### src/rtl/arb_pkg.sv
// rtl/arb_pkg.sv - shared types and helpers for the burst round-robin arbiter
package arb_pkg;

    typedef enum logic {
        ARB_IDLE = 1'b0,
        ARB_LOCK = 1'b1
    } arb_state_e;

    // Index width for an N-way one-hot, never narrower than one bit
    function automatic int idx_w(input int n);
        return (n > 1) ? $clog2(n) : 1;
    endfunction

endpackage

### src/rtl/arb_rr_pick.sv
// rtl/arb_rr_pick.sv - combinational round-robin picker, wrap-around double token chain
module arb_rr_pick
    import arb_pkg::*;
#(
    parameter int N = 8
) (
    input  logic [N-1:0] req,
    input  logic [N-1:0] prio,
    output logic [N-1:0] gnt
);

    // The chain is unrolled twice so a token injected at prio can wrap past N-1 back to 0
    logic [2*N-1:0] tok;

    always_comb begin
        tok    = '0;
        gnt    = '0;
        tok[0] = prio[0];
        for (int i = 1; i < 2*N; i++) begin
            tok[i] = prio[i % N] | (tok[i-1] & ~req[(i-1) % N]);
        end
        for (int i = 0; i < N; i++) begin
            gnt[i] = req[i] & (tok[i] | tok[i+N]);
        end
    end

endmodule

### src/rtl/arb_burst_rr.sv
// rtl/arb_burst_rr.sv - burst-locking round-robin arbiter for one shared valid/ready channel
module arb_burst_rr
    import arb_pkg::*;
#(
    parameter  int N         = 8,
    parameter  int MAX_BEATS = 16,
    localparam int SW        = idx_w(N)
) (
    input  logic          clk,
    input  logic          rst,
    input  logic [N-1:0]  req_valid,
    input  logic [N-1:0]  req_last,
    output logic [N-1:0]  req_ready,
    output logic [N-1:0]  gnt,
    output logic          out_valid,
    output logic          out_last,
    input  logic          out_ready,
    output logic [SW-1:0] out_src,
    output logic          busy,
    output logic          overrun
);

    localparam int            CW       = (MAX_BEATS > 2) ? $clog2(MAX_BEATS) : 1;
    localparam logic [CW-1:0] LAST_CNT = CW'(MAX_BEATS - 1);

    arb_state_e    state_q, state_d;
    logic [N-1:0]  prio_q, prio_d;
    logic [N-1:0]  gnt_q, gnt_d;
    logic [N-1:0]  pick;
    logic [CW-1:0] cnt_q, cnt_d;
    logic          overrun_q, overrun_d;
    logic          beat;

    arb_rr_pick #(.N(N)) u_pick (
        .req  (req_valid),
        .prio (prio_q),
        .gnt  (pick)
    );

    // Channel control depends only on the registered owner; rst blocks any beat in the reset cycle
    assign out_valid = ~rst & (|(req_valid & gnt_q));
    assign out_last  = |(req_last & gnt_q);
    assign req_ready = gnt_q & {N{out_ready & ~rst}};
    assign beat      = out_valid & out_ready;

    assign gnt     = gnt_q;
    assign busy    = (state_q == ARB_LOCK);
    assign overrun = overrun_q;

    always_comb begin
        out_src = '0;
        for (int i = 0; i < N; i++) begin
            if (gnt_q[i]) begin
                out_src = out_src | SW'(i);
            end
        end
    end

    always_comb begin
        state_d   = state_q;
        prio_d    = prio_q;
        gnt_d     = gnt_q;
        cnt_d     = cnt_q;
        overrun_d = 1'b0;
        unique case (state_q)
            ARB_IDLE: begin
                if (|req_valid) begin
                    state_d = ARB_LOCK;
                    gnt_d   = pick;
                    cnt_d   = '0;
                end
            end
            ARB_LOCK: begin
                if (beat) begin
                    if (out_last || (cnt_q == LAST_CNT)) begin
                        state_d   = ARB_IDLE;
                        gnt_d     = '0;
                        cnt_d     = '0;
                        prio_d    = {gnt_q[N-2:0], gnt_q[N-1]};
                        overrun_d = ~out_last;
                    end else begin
                        cnt_d = cnt_q + CW'(1);
                    end
                end
            end
            default: begin
                state_d = ARB_IDLE;
                gnt_d   = '0;
            end
        endcase
    end

    always_ff @(posedge clk) begin
        if (rst) begin
            state_q   <= ARB_IDLE;
            prio_q    <= {{(N-1){1'b0}}, 1'b1};
            gnt_q     <= '0;
            cnt_q     <= '0;
            overrun_q <= 1'b0;
        end else begin
            state_q   <= state_d;
            prio_q    <= prio_d;
            gnt_q     <= gnt_d;
            cnt_q     <= cnt_d;
            overrun_q <= overrun_d;
        end
    end

endmodule

### config.mk
export PLATFORM = ihp-sg13g2
export DESIGN_NAME = arb_burst_rr
export DESIGN_NICKNAME = d
export VERILOG_FILES = /design/src/rtl/arb_pkg.sv /design/src/rtl/arb_rr_pick.sv /design/src/rtl/arb_burst_rr.sv
export SDC_FILE = /design/constraint.sdc
export NUM_CORES = 1
export LEC_CHECK = 0
export ABC_CLOCK_PERIOD_IN_PS = 1400
export BUFFER_PORTS_ARGS = -buffer_cell sg13g2_buf_4
export CAP_MARGIN = 5
export CORE_ASPECT_RATIO = 0.8
export CORE_MARGIN = 24
export CORE_UTILIZATION = 40
export CTS_CLUSTER_SIZE = 6
export DETAILED_ROUTE_END_ITERATION = 8
export HOLD_SLACK_MARGIN = 0.15
export SLEW_MARGIN = 15
export SYNTH_ARGS = -nofsm -noshare
export SYNTH_HDL_FRONTEND = slang
export SYNTH_SLANG_ARGS = --single-unit
export TNS_END_PERCENT = 30
### constraint.sdc
create_clock -name clk -period 1.4 [get_ports clk]
set_input_delay 0.14 -clock clk [delete_from_list [all_inputs] [get_ports clk]]
set_output_delay 0.14 -clock clk [all_outputs]
set_load 0.01 [all_outputs]
# == Yosys cells after proc, flatten, opt, wreduce, memory -nomap -nowiden ==
# Index checks and enable logic that the tools add are counted.
# word_totals
regBits,22
inputBits,19
output_inout_bits,23
wordCells,102
# op_classes
add_sub_neg,1
n_eq_ne,4
n_mux,19
bitwise,65
reduce_logical,8
# op_table
operator,n
1-bit bitwise AND,26
8-bit bitwise AND,3
8-bit 2-to-1 mux,3
8-bit OR reduction,3
1-bit bitwise OR,23
8-bit one-hot mux with 2 select lines,1
1-bit NOT,13
3-bit 2-to-1 mux,4
4-bit 2-to-1 mux,3
4-bit one-hot mux with 2 select lines,1
3-bit AND reduction,2
"4-bit by 1-bit adder with 4-bit output, second input constant",1
"4-bit equality test, second input constant",1
1-bit 2-to-1 mux,4
2-bit 2-to-1 mux,2
"2-bit by 1-bit != test with 1-bit output, second input constant",2
4-bit OR reduction,1
"2-bit != test, second input constant",1
1-bit one-hot mux with 2 select lines,1
2-bit AND reduction,1
1-bit logical OR,1

# == Depth between registers and ports, before layout ==
# Gate-level depths: netlist of the first run.
# depth
word_depth,35
mapped_depth,8

# == By module ==
# A second synthesis of the first run with hierarchy kept.
# unflattened
hier_cells,183
area_unflattened_um2,2677.7
# by_module_without_submodules
mod,n_inst,cells_each,area_each_um2
arb_burst_rr,1,126,2175.2
arb_rr_pick,1,57,502.6

# == Worst setup path after synthesis of the first run ==
# No wires, ideal clock.
# synth_path
kind,flip-flop to flip-flop
start,reg gnt_q[7] (netlist: gnt[7])
end,reg gnt_q[0] (netlist: gnt[0])
setup_ps,128
t_arrival_ps,992
required_time_ps,1272
slack_ps,280
stages_incl_launch_ff,6
n_path_buf,0
period_less_slack_ps,1120
path_cell_list,dfrbpq_1 a22oi_1 and4_2 nand3_1 a21o_2 o21ai_1
# synth_via
elab_chain_len,6
# synth_lines
item,line,source
start: declaration,arb_burst_rr.sv:28,"logic [N-1:0] gnt_q, gnt_d;"
start signal: assignment,arb_burst_rr.sv:103,gnt_q <= gnt_d;
8-bit bitwise AND,arb_burst_rr.sv:41,assign out_valid = ~rst & (|(req_valid & gnt_q));
8-bit OR reduction,arb_burst_rr.sv:41,
1-bit bitwise AND,arb_burst_rr.sv:41,
1-bit bitwise AND,arb_burst_rr.sv:44,assign beat = out_valid & out_ready;
2-bit by 1-bit != test with 1-bit output (no source line),-,
3-bit AND reduction (no source line) (*),-,
# Every way passes the cells marked *; elsewhere a longest branch is shown, timed or not.
# A chain may end at the register's enable or synchronous reset.

# == Final worst setup path of the first run ==
# layout_path
start,reg gnt_q[0] (netlist: gnt[0])
end,reg gnt_q[2] (netlist: gnt[2])
# Same word-level chain as after synthesis.

==> results list, run 1 <==
* Element type at the critical path start: register
- For this run the aggregate overflow at the end of global routing stands at 0.
* Count of unique library cells instantiated by Yosys: 29
- Setup repair after global routing left no endpoint under its margin.
* Area of the die: approximately 17,000 µm²
- Count of vias placed by the detailed router: around 1.6k
- Power spread over the standard cell area amounts to ~360 nW/µm².
- Measured along the y axis, the die boundary spans 121 µm.
* Leading post-synthesis cells by cell area: sg13g2_dfrbpq_1, sg13g2_nand2b_1, sg13g2_o21ai_1
* Maximum achievable frequency: 769 MHz
* Routed length on Metal4: approximately 240 µm
- Final hold violation count: 0
- Required @ worst endpoint: approximately 1.5 ns
- CTS buffer count: 5
* Routed via count divided by cell count: a little under 6
- Routed Wire Length: 6950 µm
* Peak supply drop: a little under 2 mV
- For this run, the leading register cell type out of synthesis is sg13g2_dfrbpq_1.
* Row Count: 18
- Of the cells placed in the final design, the portion with a size suffix greater than 1 is 20.9%.
- Cell count after synthesis: 188
* Total routing usage reported by global routing: 5.73%
- For the pin with the worst max-slew slack, the measured transition is 0.275 ns.
- Reg clk slew, reported paths: around 0.040 ns
- The design received a total of 0 well taps at floorplan.
- Crit path setup slack, layout: about 0.1 ns
- For this run, the register share of the synthesized area comes to between 40 and 50%.
* Mapped Area: about 2700 µm²
- Registers take 1080 µm².
* Arrival time at the worst endpoint: between 1 and 1.5 ns
- Clock Latency Late Sink: ~0.2 ns
- Synthesis-stage register bit count: 22
- The clock arrives with between 0.007 and 0.008 ns of skew.
- Among all stages on the critical path, the largest delay is contributed by sg13g2_dfrbpq_1.
- For this run, the number of Yosys warnings is 1.
* Metal3 wirelength from detailed routing: approximately 3500 µm
* IO Port Bufs: 41
- After detailed routing, the wire length on Metal2 is around 3200 µm.
* DP Wirelength: 5750 µm
- For this design the static power due to leakage is 176 nW.
- Average instance area after synthesis: 14.2 µm²
* I/O pin cnt: between 40 and 50
- Share of the clock period used by the worst path after layout: 92.9%
- Setup Crit Path Kind: register to register
* Area growth, synth to finish: 39.6%
- Max-fanout violation count: 0
- TritonRoute pass-1 iters: 4
* Count of final max-slew check failures: 0
- Traced cell by cell, the critical path runs through a22oi_1, and4_1, a221oi_1, buf_1, a21o_1, o21ai_1.
* Worst-case setup slack after placement: 0.0567 ns
- Final min period: roughly 1.3 ns
- Fraction of synthesized cell area taken by the top area cell type: roughly two fifths
- Category of the worst setup path capture point: register
* Wire length of the first global-routing pass: between 10,000 and 15,000 µm
* Largest stage delay on the critical path: 0.27 ns
- H-tree depth: 2
- Commonest cells post-synth: sg13g2_dfrbpq_1, sg13g2_nand2b_1, sg13g2_o21ai_1
- Counting every sink on the clock net gives 22.
- Count leader, synth: sg13g2_dfrbpq_1
- Max-cap violation count: 0
- The synthesized design spends more area on one cell type than any other, namely sg13g2_dfrbpq_1.
- Clock tree synthesis selected as its root buffer the cell sg13g2_buf_4.
* Outcome: completed
- After filler insertion, the fill cell instance count of the layout stands at between 300 and 400.
- In this run the tightest slew margin relative to its limit is 89.0%.
- At the end of routability-driven placement, the weighted congestion stood at between 0.5 and 0.6.
- The number of antenna violations at the first check in global routing was 0.
- Starting Density: a little over two fifths
- Adding up every negative setup slack in the final design gives 0 ns.
- Multi-input gate area: 1470 µm²
- The net count of the finished layout is 296.
* DR DRC count: 0
- Worst-path fanout max: 6
- Area inside the core boundary: just over 6000 µm²
- Total setup violations reported at the end of the flow: 0
- Antenna diodes: 0
- Dividing the detail-routed wire length by the instance count gives 25.1 µm.
* Number of global-route vias before repair: 1,639
- TritonCTS built the clock tree.
- Drt initial violations: between 200 and 250
* Classification of the worst-slack hold path: primary input to register
* Post-route antenna net violation count: 0
* Pin count of the biggest net entering global routing: 9
* Die X-Extent: between 100 and 150 µm
- Clock Path Buffers: 2
[cell families after synthesis]
logic type | Yosys count | share of synthesized area, %
simple gates | 92 | 32.2
buf+inv | 18 | 4.34
other cells | 1 | 0.271
xor+xnor | 3 | 1.63
compound gates | 51 | 20.5
flops | 22 | 40.3
mux | 1 | 0.746
[per-stage QoR]
stage               power (mW)  area [µm²]  hold slack, ns  std cells  utilization [%]
global placement          1.04        3540           0.289        262             57.0
finish                    1.33        3730           0.171        277             60.2
detailed placement        1.04        3540           0.287        262             57.0
global route              1.38        3730           0.170        277             60.2
CTS                       1.33        3720           0.160        275             59.9
floorplan                0.956        2830           0.241        209                -
[flip-flops by register name (all words and copies together), names as in the netlist]
| register | count |
|---|---|
| cnt_q | 4 |
| busy | 1 |
| prio_q | 8 |
| gnt | 8 |
| overrun | 1 |
[final timing paths]
check / from / endpoint / slack, ns / cells after the start
worst max-delay path: gnt[0] / gnt[2] / 0.1 / 6
worst min-delay path: req_valid[3] / gnt[3] / 0.17 / 3
worst max register to register: gnt[0] / gnt[2] / 0.1 / 6
worst min register to register: cnt_q[3] / cnt_q[3] / 0.29 / 2
[final cells by class]
type,instances,area share [%]
sequential,22,28.9
clock buffer,5,1.94
clock inverter,2,0.292
timing repair buffer,67,23.4
tie,22,4.28
inverter,12,1.75
multi-input combinational,147,39.5
[metal layers]
metal / part of all wire, % / vias up / track usage, %
Metal5: 0 / - / 0
Metal3: 50 / 51 / 9.85
Metal4: 3.5 / 0 / 0.0282
Metal1: - / 841 / -
Metal2: 46 / 747 / 13.5
[what timing repair did]
| action | in CTS | in global routing |
|---|---|---|
| hold buffers | 6 | 0 |
| gates resized for setup | 0 | 0 |
| hold endpoints to repair | 6 | 0 |
| setup buffers | 0 | 2 |
| endpoints found under the setup margin | 0 | 6 |
[where the power goes]
part           total [mW]  internal (mW)  switching, mW
Sequential          0.870          0.859         0.0108
Combinational       0.174         0.0907         0.0837
Clock               0.283          0.136          0.146
[placed cells by master, fill, tap and decap left out, drive strengths merged]
cell type / instances
nor4: 4
a21oi: 12
a21o: 10
nand2b: 17
mux2: 1
nor2b: 4
nand4: 2
tiehi: 22
and4: 2
nor3: 6
xnor2: 3
nand2: 13
inv: 14
a221oi: 6
buf: 66
a22oi: 9
nor2: 12
and2: 13
or4: 3
nand3: 8
or3: 2
dlygate4sd3: 6
o21ai: 14
and3: 1
dfrbpq: 22
or2: 5
[critical path: cells and delay by family (launching register included)]
family | cells | cell delay, ns
AND/OR/NAND/NOR | 1 | 0.15
AO/OA/AOI/OAI | 4 | 0.57
flip-flops | 1 | 0.27
buffers and inverters | 1 | 0.19
Note: power is estimated with default switching activity, not from simulation.
==> run 2, diff against run 1 <==
--- a/config.mk
+++ b/config.mk
@@ -5,7 +5,7 @@
 export SDC_FILE = /design/constraint.sdc
 export NUM_CORES = 1
 export LEC_CHECK = 0
-export ABC_CLOCK_PERIOD_IN_PS = 1400
+export ABC_CLOCK_PERIOD_IN_PS = 1390
 export BUFFER_PORTS_ARGS = -buffer_cell sg13g2_buf_4
 export CAP_MARGIN = 5
 export CORE_ASPECT_RATIO = 0.8
==> constraint.sdc (replaced) <==
create_clock -name clk -period 1.39 [get_ports clk]
set_input_delay 0.139 -clock clk [delete_from_list [all_inputs] [get_ports clk]]
set_output_delay 0.139 -clock clk [all_outputs]
set_load 0.01 [all_outputs]
==> run 2 against run 1 <==
Compared with the run above: flip-flop and latch count stayed put; cell area is 0.24% higher; sequential power is 0.9% higher; via count is 1.3% higher; setup slack better by 0.0025 ns; worst hold slack worse by 0.0023 ns; critical endpoint is now gnt[3]; largest power group unchanged.
==> results list, run 2 (same netlist as run 1, synthesis figures left out) <==
- The peak per-stage delay on the critical path is 0.24 ns (-0.03 ns).
- Die X-Extent: 139 µm (unchanged)
- Placed instance count: 263 (+0.38%)
* Total setup violations reported at the end of the flow: 0 (unchanged)
- Peak supply drop: 3.49 mV (+79%)
- The signal on the critical path passes through a22oi_1, and4_1, a221oi_1, buf_2, buf_1, a21o_1, o21ai_1.
- The worst setup path is captured at a register.
- Setup repair after global routing left no endpoint under its margin.
- Most common cell after layout, fill and taps aside: sg13g2_buf_4
* Switching power of the nets: 0.243 mW (+0.89%)
- IO Port Bufs: 41 (unchanged)
* Clock Latency Late Sink: 0.19 ns (about the same)
- Clock tree from TritonCTS: built
- The fraction of power spent switching nets was 18.2% (about the same).
- Register-to-register setup slack: 0.10 ns (about the same)
* Crit path setup slack, layout: 0.102 ns (+0.00246 ns)
- Setup tns final: 0 ns (unchanged)
- Classification of the worst-slack hold path: primary input to register
- Pin count of the biggest net entering global routing: 9 (unchanged)
- Final min period: 1.29 ns (-0.0125 ns)
- Metal4 track demand over resource in global routing: 0.141% (+0.11 points)
- The final RePlAce weighted congestion came to 0.579 (-1.2%).
- The number of routed nets with antenna violations is 0 (unchanged).
* Starting Density: 43.1% (unchanged)
* Wl on Metal2: 3320 µm (+3.5%)
- Leaving out fill and tap cells, the most frequent cells in the layout are sg13g2_buf_4, sg13g2_tiehi, sg13g2_dfrbpq_1.
- CTS buffer count: 5 (unchanged)
- Lkg Pwr: 179 nW (+1.4%)
- Element type at the critical path start: register
* Slew of the pin with the lowest slew margin: 0.287 ns (+0.0120 ns)
- Clock root buffer master: sg13g2_buf_4
- Worst-path fanout max: 6 (unchanged)
- Routing layer with the top usage in global route: Metal2
- The global-route wire length before repair came to 11,100 µm (+3.8%).
- Fraction of final layout cells sized beyond drive strength 1: 21.7% (+0.72 points)
* WL/cell: 26.0 µm (+3.5%)
- Multi-input gate area: 1470 µm² (unchanged)
- The pre-CTS setup slack came to 0.0205 ns (-0.0362 ns).
* Maximum achievable frequency: 776 MHz (+0.97%)
- Total internal power: 1.09 mW (+0.82%)
- The max-capacitance violation count is 0 (unchanged).
- Among all stages on the critical path, the largest delay is contributed by sg13g2_dfrbpq_1.
- The detailed-routed wire length on Metal4 is 204 µm (-16%).
- The count of antenna diodes in the layout is 0 (unchanged).
* Clock power frac: 20.9% (-0.4 points)
* Arrival time at the worst endpoint: 1.35 ns (-0.02 ns)
- The global routing usage on Metal3 came to 10.2% (+0.37 points).
- Sinks on the clock net: 22 (unchanged)
- Area of the die: 16,900 µm² (unchanged)
- WHS: 0.169 ns (-0.00233 ns)
* Outcome: completed
- Routed via count divided by cell count: 6.00 (+1.3%)
* Fin Clk Skew: 0.00382 ns (-0.00331 ns)
- The tap cell instance count is 0 (unchanged).
- Max-fanout violation count: 0 (unchanged)
- I/O pin cnt: 42 (unchanged)
* Filler-free cell count of the finished design: 277 (unchanged)
* Clock Path Buffers: 2 (unchanged)
- Share of power burned in combinational logic: 13.4% (+0.3 points)
- Count of final max-slew check failures: 0 (unchanged)
- Final hold violation count: 0 (unchanged)
- Post-layout nets: 296 (unchanged)
- PwrDens: 357 nW/µm² (+0.59%)
- Area taken by flip-flops and latches: 1080 µm² (+0.17%)
* Share of the clock period used by the worst path after layout: 92.7% (-0.23 points)
- The routed wire length is 7200 µm (+3.5%).
- FILL cells: 341 (-3.1%)
- Remaining global-route overflow: 0 (unchanged)
- Count of vias placed by the detailed router: 1,661 (+1.3%)
- Metal3 wirelength from detailed routing: 3660 µm (+4.6%)
- The Metal2 global-route usage was 14.2% (+0.68 points).
- The CTS clock-pin slew for the worst setup and hold paths is 0.04 ns (about the same).
* Setup Crit Path Kind: register to register
* DR DRC count: 0 (unchanged)
* Height of the die: 121 µm (unchanged)
- The headroom to the max-slew limit is 88.6% (-0.48 points).
* DP Wirelength: 5770 µm (+0.19%)
- Required @ worst endpoint: 1.45 ns (-0.02 ns)
- The H-tree level count is 2 (unchanged).
- The proportion of power drawn by flip-flops and latches came to 65.6% (about the same).
- The number of search-and-repair iterations in the first detailed-routing pass came to 4 (unchanged).
* Total routing usage reported by global routing: 6.00% (+0.28 points)
- The DRC marker count from the first detailed-route iteration came to 139 (-31%).
- Row Count: 18 (unchanged)
* Area inside the core boundary: 6210 µm² (unchanged)
- The via count of the first global-routing pass came to 1,651 (+0.73%).
- Antenna violations before repair: 0 (unchanged)
- Compared with the post-synthesis result, the final layout area differs by 40.0%.
-- run 2: cell types whose count changed in the layout (fill, tap and decap cells not counted), sizes merged --
cell / delta
buf: +1
dlygate4sd3: -1
-- run 2: worst max-delay path, delay by kind of cell (launching register included) --
kind                   cells  cell delay (ns)
buffers and inverters      2             0.25
DFF                        1             0.24
AOI/OAI and AO/OA          4             0.42
and+or+nand+nor            1             0.24
-- run 2: per-layer routing --
| metal | up-vias | part of all wire, % |
|---|---|---|
| Metal1 | 844 | - |
| Metal3 | 45 | 51 |
| Metal4 | 2 | 2.8 |
| Metal2 | 770 | 46 |
| Metal5 | - | 0.097 |
-- run 2: what timing repair did --
action | CTS | global route
endpoints found under the setup margin | 0 | 8
hold endpoints to repair | 5 | 0
hold buffers | 5 | 0
setup buffers | 0 | 2
resized for setup | 0 | 1
-- run 2: final cells by class --
class	instances	area share [%]
Clock buffer	5	1.94
Clock inverter	2	0.291
Inverter	12	1.75
Multi-Input combinational cell	147	39.4
Sequential cell	22	28.8
Tie cell	22	4.27
Timing Repair Buffer	67	23.6
-- run 2: power groups by stage --
stage | clock (mW) | sequential [mW] | combinational (mW)
final | 0.280 | 0.878 | 0.180
after detailed placement | 0 | 0.888 | 0.165
after global routing | 0.314 | 0.878 | 0.197
after floorplan | 0 | 0.887 | 0.0767
after CTS | 0.288 | 0.876 | 0.174
after global placement | 0 | 0.887 | 0.163
-- run 2: final timing paths --
check | startpoint | end | cells after the start
worst max-delay path | gnt[7] | gnt[3] | 7
worst max register to register | gnt[7] | gnt[3] | 7
worst min-delay path | req_valid[1] | gnt[1] | 3
worst min register to register | cnt_q[3] | cnt_q[3] | 2
-- run 2: per-stage QoR --
step	instance area (µm²)	utilization [%]	total power, mW
after floorplan	2830	-	0.963
after global placement	3560	57.4	1.05
after detailed placement	3560	57.4	1.05
after CTS	3720	60.0	1.34
after global routing	3740	60.3	1.39
final	3740	60.3	1.34
==> run 3, diff against run 2 <==
--- a/config.mk
+++ b/config.mk
@@ -8,12 +8,12 @@
 export ABC_CLOCK_PERIOD_IN_PS = 1390
 export BUFFER_PORTS_ARGS = -buffer_cell sg13g2_buf_4
 export CAP_MARGIN = 5
-export CORE_ASPECT_RATIO = 0.8
 export CORE_MARGIN = 24
-export CORE_UTILIZATION = 40
+export CORE_UTILIZATION = 54
 export CTS_CLUSTER_SIZE = 6
 export DETAILED_ROUTE_END_ITERATION = 8
 export HOLD_SLACK_MARGIN = 0.15
+export PLACE_DENSITY = 0.81
 export SLEW_MARGIN = 15
 export SYNTH_ARGS = -nofsm -noshare
 export SYNTH_HDL_FRONTEND = slang
==> run 3 against run 2 <==
Compared with the run above: wire length fell by 1.9%; highest routed layer unchanged; largest power group unchanged; maximum frequency fell by 5.6%; total power fell by 0.82%; flip-flop and latch count did not move.
==> results list, run 3 (same netlist as run 1, synthesis figures left out) <==
- The flow ran to the end, and the final reports show no timing, DRC or antenna violations.
- The via count came to 1,663 (+0.12%).
- The number of buffers created by CTS is 5 (unchanged).
* WL/cell: 25.9 µm (-0.12%)
* Commonest non-fill, non-tap cells in the layout: sg13g2_buf_4, sg13g2_dfrbpq_1, sg13g2_tiehi
* Height of the die: 118 µm (-2.3%)
- The global router's overall resource usage was 6.99% (+0.99 points).
- The maximum vdd drop was 2.83 mV (-19%).
- The HPWL after detailed placement came to 5670 µm (-1.7%).
- The number of top-level pins came to 42 (unchanged).
- Lkg Pwr: 78.1 nW (-56%)
- Share of the clock period used by the worst path after layout: 98.1% (+5.5 points)
* Filler-free cell count of the finished design: 272 (-1.8%)
* Clock Path Buffers: 2 (unchanged)
* Clock tree from TritonCTS: built
- The post-layout utilization of the core came to 81.5% (+21 points).
* Antenna diodes: 0 (unchanged)
* Most common cell after layout, fill and taps aside: sg13g2_buf_4
- WHS: 0.168 ns (-0.00138 ns)
- Routed via count divided by cell count: 6.11 (+2.0%)
- Setup repair after global routing could not meet its margin everywhere.
- Buffers plus inverters on the worst setup path: 4 (+2)
- FILL cells: 191 (-44%)
- Clock Latency Late Sink: 0.19 ns (about the same)
- The worst endpoint data arrival time was 1.41 ns (+0.06 ns).
- Sinks on the clock net: 22 (unchanged)
- The row count was 17 (-1).
* Max-fanout violation count: 0 (unchanged)
- Area of the die: 14,000 µm² (-17%)
- The post-layout net count is 291 (-1.7%).
- The transition at the pin with the smallest max-transition slack was 0.288 ns (+0.00106 ns).
* List of cells traversed by the critical path: dlygate4sd3_1, buf_4, a22oi_1, and2_1, a221oi_1, buf_2, buf_2, nand2_1, a21oi_1
- Count of final max-slew check failures: 0 (unchanged)
- The largest fanout on the critical path came to 7 (+1).
* Total setup violations reported at the end of the flow: 0 (unchanged)
- The minimum period implied by the final worst setup slack came to 1.36 ns (+0.0759 ns).
- The via count of the first global-routing pass came to 1,628 (-1.4%).
- The number of antenna violations at the first check in global routing is 0 (unchanged).
- The endpoint required time on the critical path was 1.43 ns (-0.02 ns).
- Max-cap violation count: 0 (unchanged)
* Remaining global-route overflow: 0 (unchanged)
- The number of cells after detailed placement is 257 (-2.3%).
- The number of routed nets with antenna violations is 0 (unchanged).
- Max stage delay cell, worst path: sg13g2_dlygate4sd3_1
- Element type at the critical path start: primary input
- The DRC violations left was 0 (unchanged).
- Area inside the core boundary: 4500 µm² (-27%)
* H-tree depth: 2 (unchanged)
- Dpl cell area: 3470 µm² (-2.7%)
- In this design, the critical path's most frequently occurring cell is sg13g2_buf_2.
* Starting Density: 59.4% (+16 points)
* PwrDens: 362 nW/µm² (+1.1%)
* Tapcell count: 0 (unchanged)
* Reg clk slew, reported paths: 0.04 ns (about the same)
- IO Port Bufs: 41 (unchanged)
- TritonRoute pass-1 iters: 4 (unchanged)
- The final instance area was 3670 µm² (-1.9%).
- The maximum number of pins on one net before global-route repair came to 9 (unchanged).
- Compared with the post-synthesis result, the final layout area differs by 37.2%.
- Final hold violation count: 0 (unchanged)
- Worst path top cell family by delay: buffers and inverters
- Drt initial violations: 149 (+7.2%)
- STA classifies the critical path endpoint as a register.
- Routed Wire Length: 7060 µm (-1.9%)
- Clock root buffer master: sg13g2_buf_4
* Fraction of final layout cells sized beyond drive strength 1: 21.7% (+0.031 points)
- The peak per-stage delay on the critical path is 0.37 ns (+0.13 ns).
* Maximum achievable frequency: 733 MHz (-5.6%)
- The setup path with the least slack is of type primary input to register.
- Slew margin rel.: 88.5% (about the same)
- The final RePlAce weighted congestion came to 0.596 (+3.0%).
- The global-route wire length before repair is 10,900 µm (-1.9%).
* Die X-Extent: 118 µm (-15%)
- Fin Clk Skew: 0.00264 ns (-0.00118 ns)
* Classification of the worst-slack hold path: primary input to register
[run 3: cell count changes in the layout (fill, tap and decap cells not counted)]
cell / change
sg13g2_and4_2: +1
sg13g2_dfrbpq_1: +1
sg13g2_buf_2: +2
sg13g2_dfrbpq_2: -1
sg13g2_buf_1: -5
sg13g2_buf_8: -3
sg13g2_and4_1: -1
sg13g2_dlygate4sd3_1: +1
[run 3: worst paths after layout]
check | start | slack (ns) | depth (start not counted) | to
min reg2reg | cnt_q[3] | 0.31 | 2 | cnt_q[3]
min | req_valid[1] | 0.17 | 3 | gnt[1]
max | req_valid[4] | 0.03 | 9 | prio_q[1]
max reg2reg | gnt[3] | 0.09 | 7 | prio_q[1]
[run 3: worst min-delay path, delay by kind of cell]
kind	cells	cell delay, ns
AOI/OAI and AO/OA	1	0.05
and+or+nand+nor	1	0.05
buffers and inverters	1	0.07
[run 3: cell type report]
type | count | area (µm²) | share of cell area [%]
clock buffer | 5 | 72.6 | 1.98
clock inverter | 2 | 10.9 | 0.297
inverter | 12 | 65.3 | 1.78
multi-input combinational | 147 | 1480 | 40.2
sequential | 22 | 1080 | 29.4
tie | 22 | 160 | 4.35
timing repair buffer | 62 | 809 | 22.0
[run 3: repair_timing]
item / 4_1_cts / 5_1_grt
setup buffers: 0 / 2
hold buffers: 6 / 0
resized for setup: 0 / 4
setup endpoints to repair: 0 / 16
endpoints found under the hold margin: 6 / 0
[run 3: through the flow]
step	setup slack [ns]	power [mW]	TNS (ns)
floorplan	0.270	0.963	0
global placement	0.181	1.04	0
detailed placement	0.0685	1.05	0
CTS	0.00722	1.33	0
global route	-0.0348	1.38	-0.117
finish	0.0261	1.33	0
[run 3: power breakdown]
group	internal, mW	total (mW)	switching, mW
Sequential	0.866	0.877	0.0106
Clock	0.137	0.273	0.136
Combinational	0.0921	0.178	0.0857
[run 3: routing by layer]
layer	global-route usage [%]	routed length, µm	vias up
Metal1	-	-	828
Metal2	16.4	3260	768
Metal3	12.0	3470	62
Metal5	0	20	-
Metal4	0.100	304	5
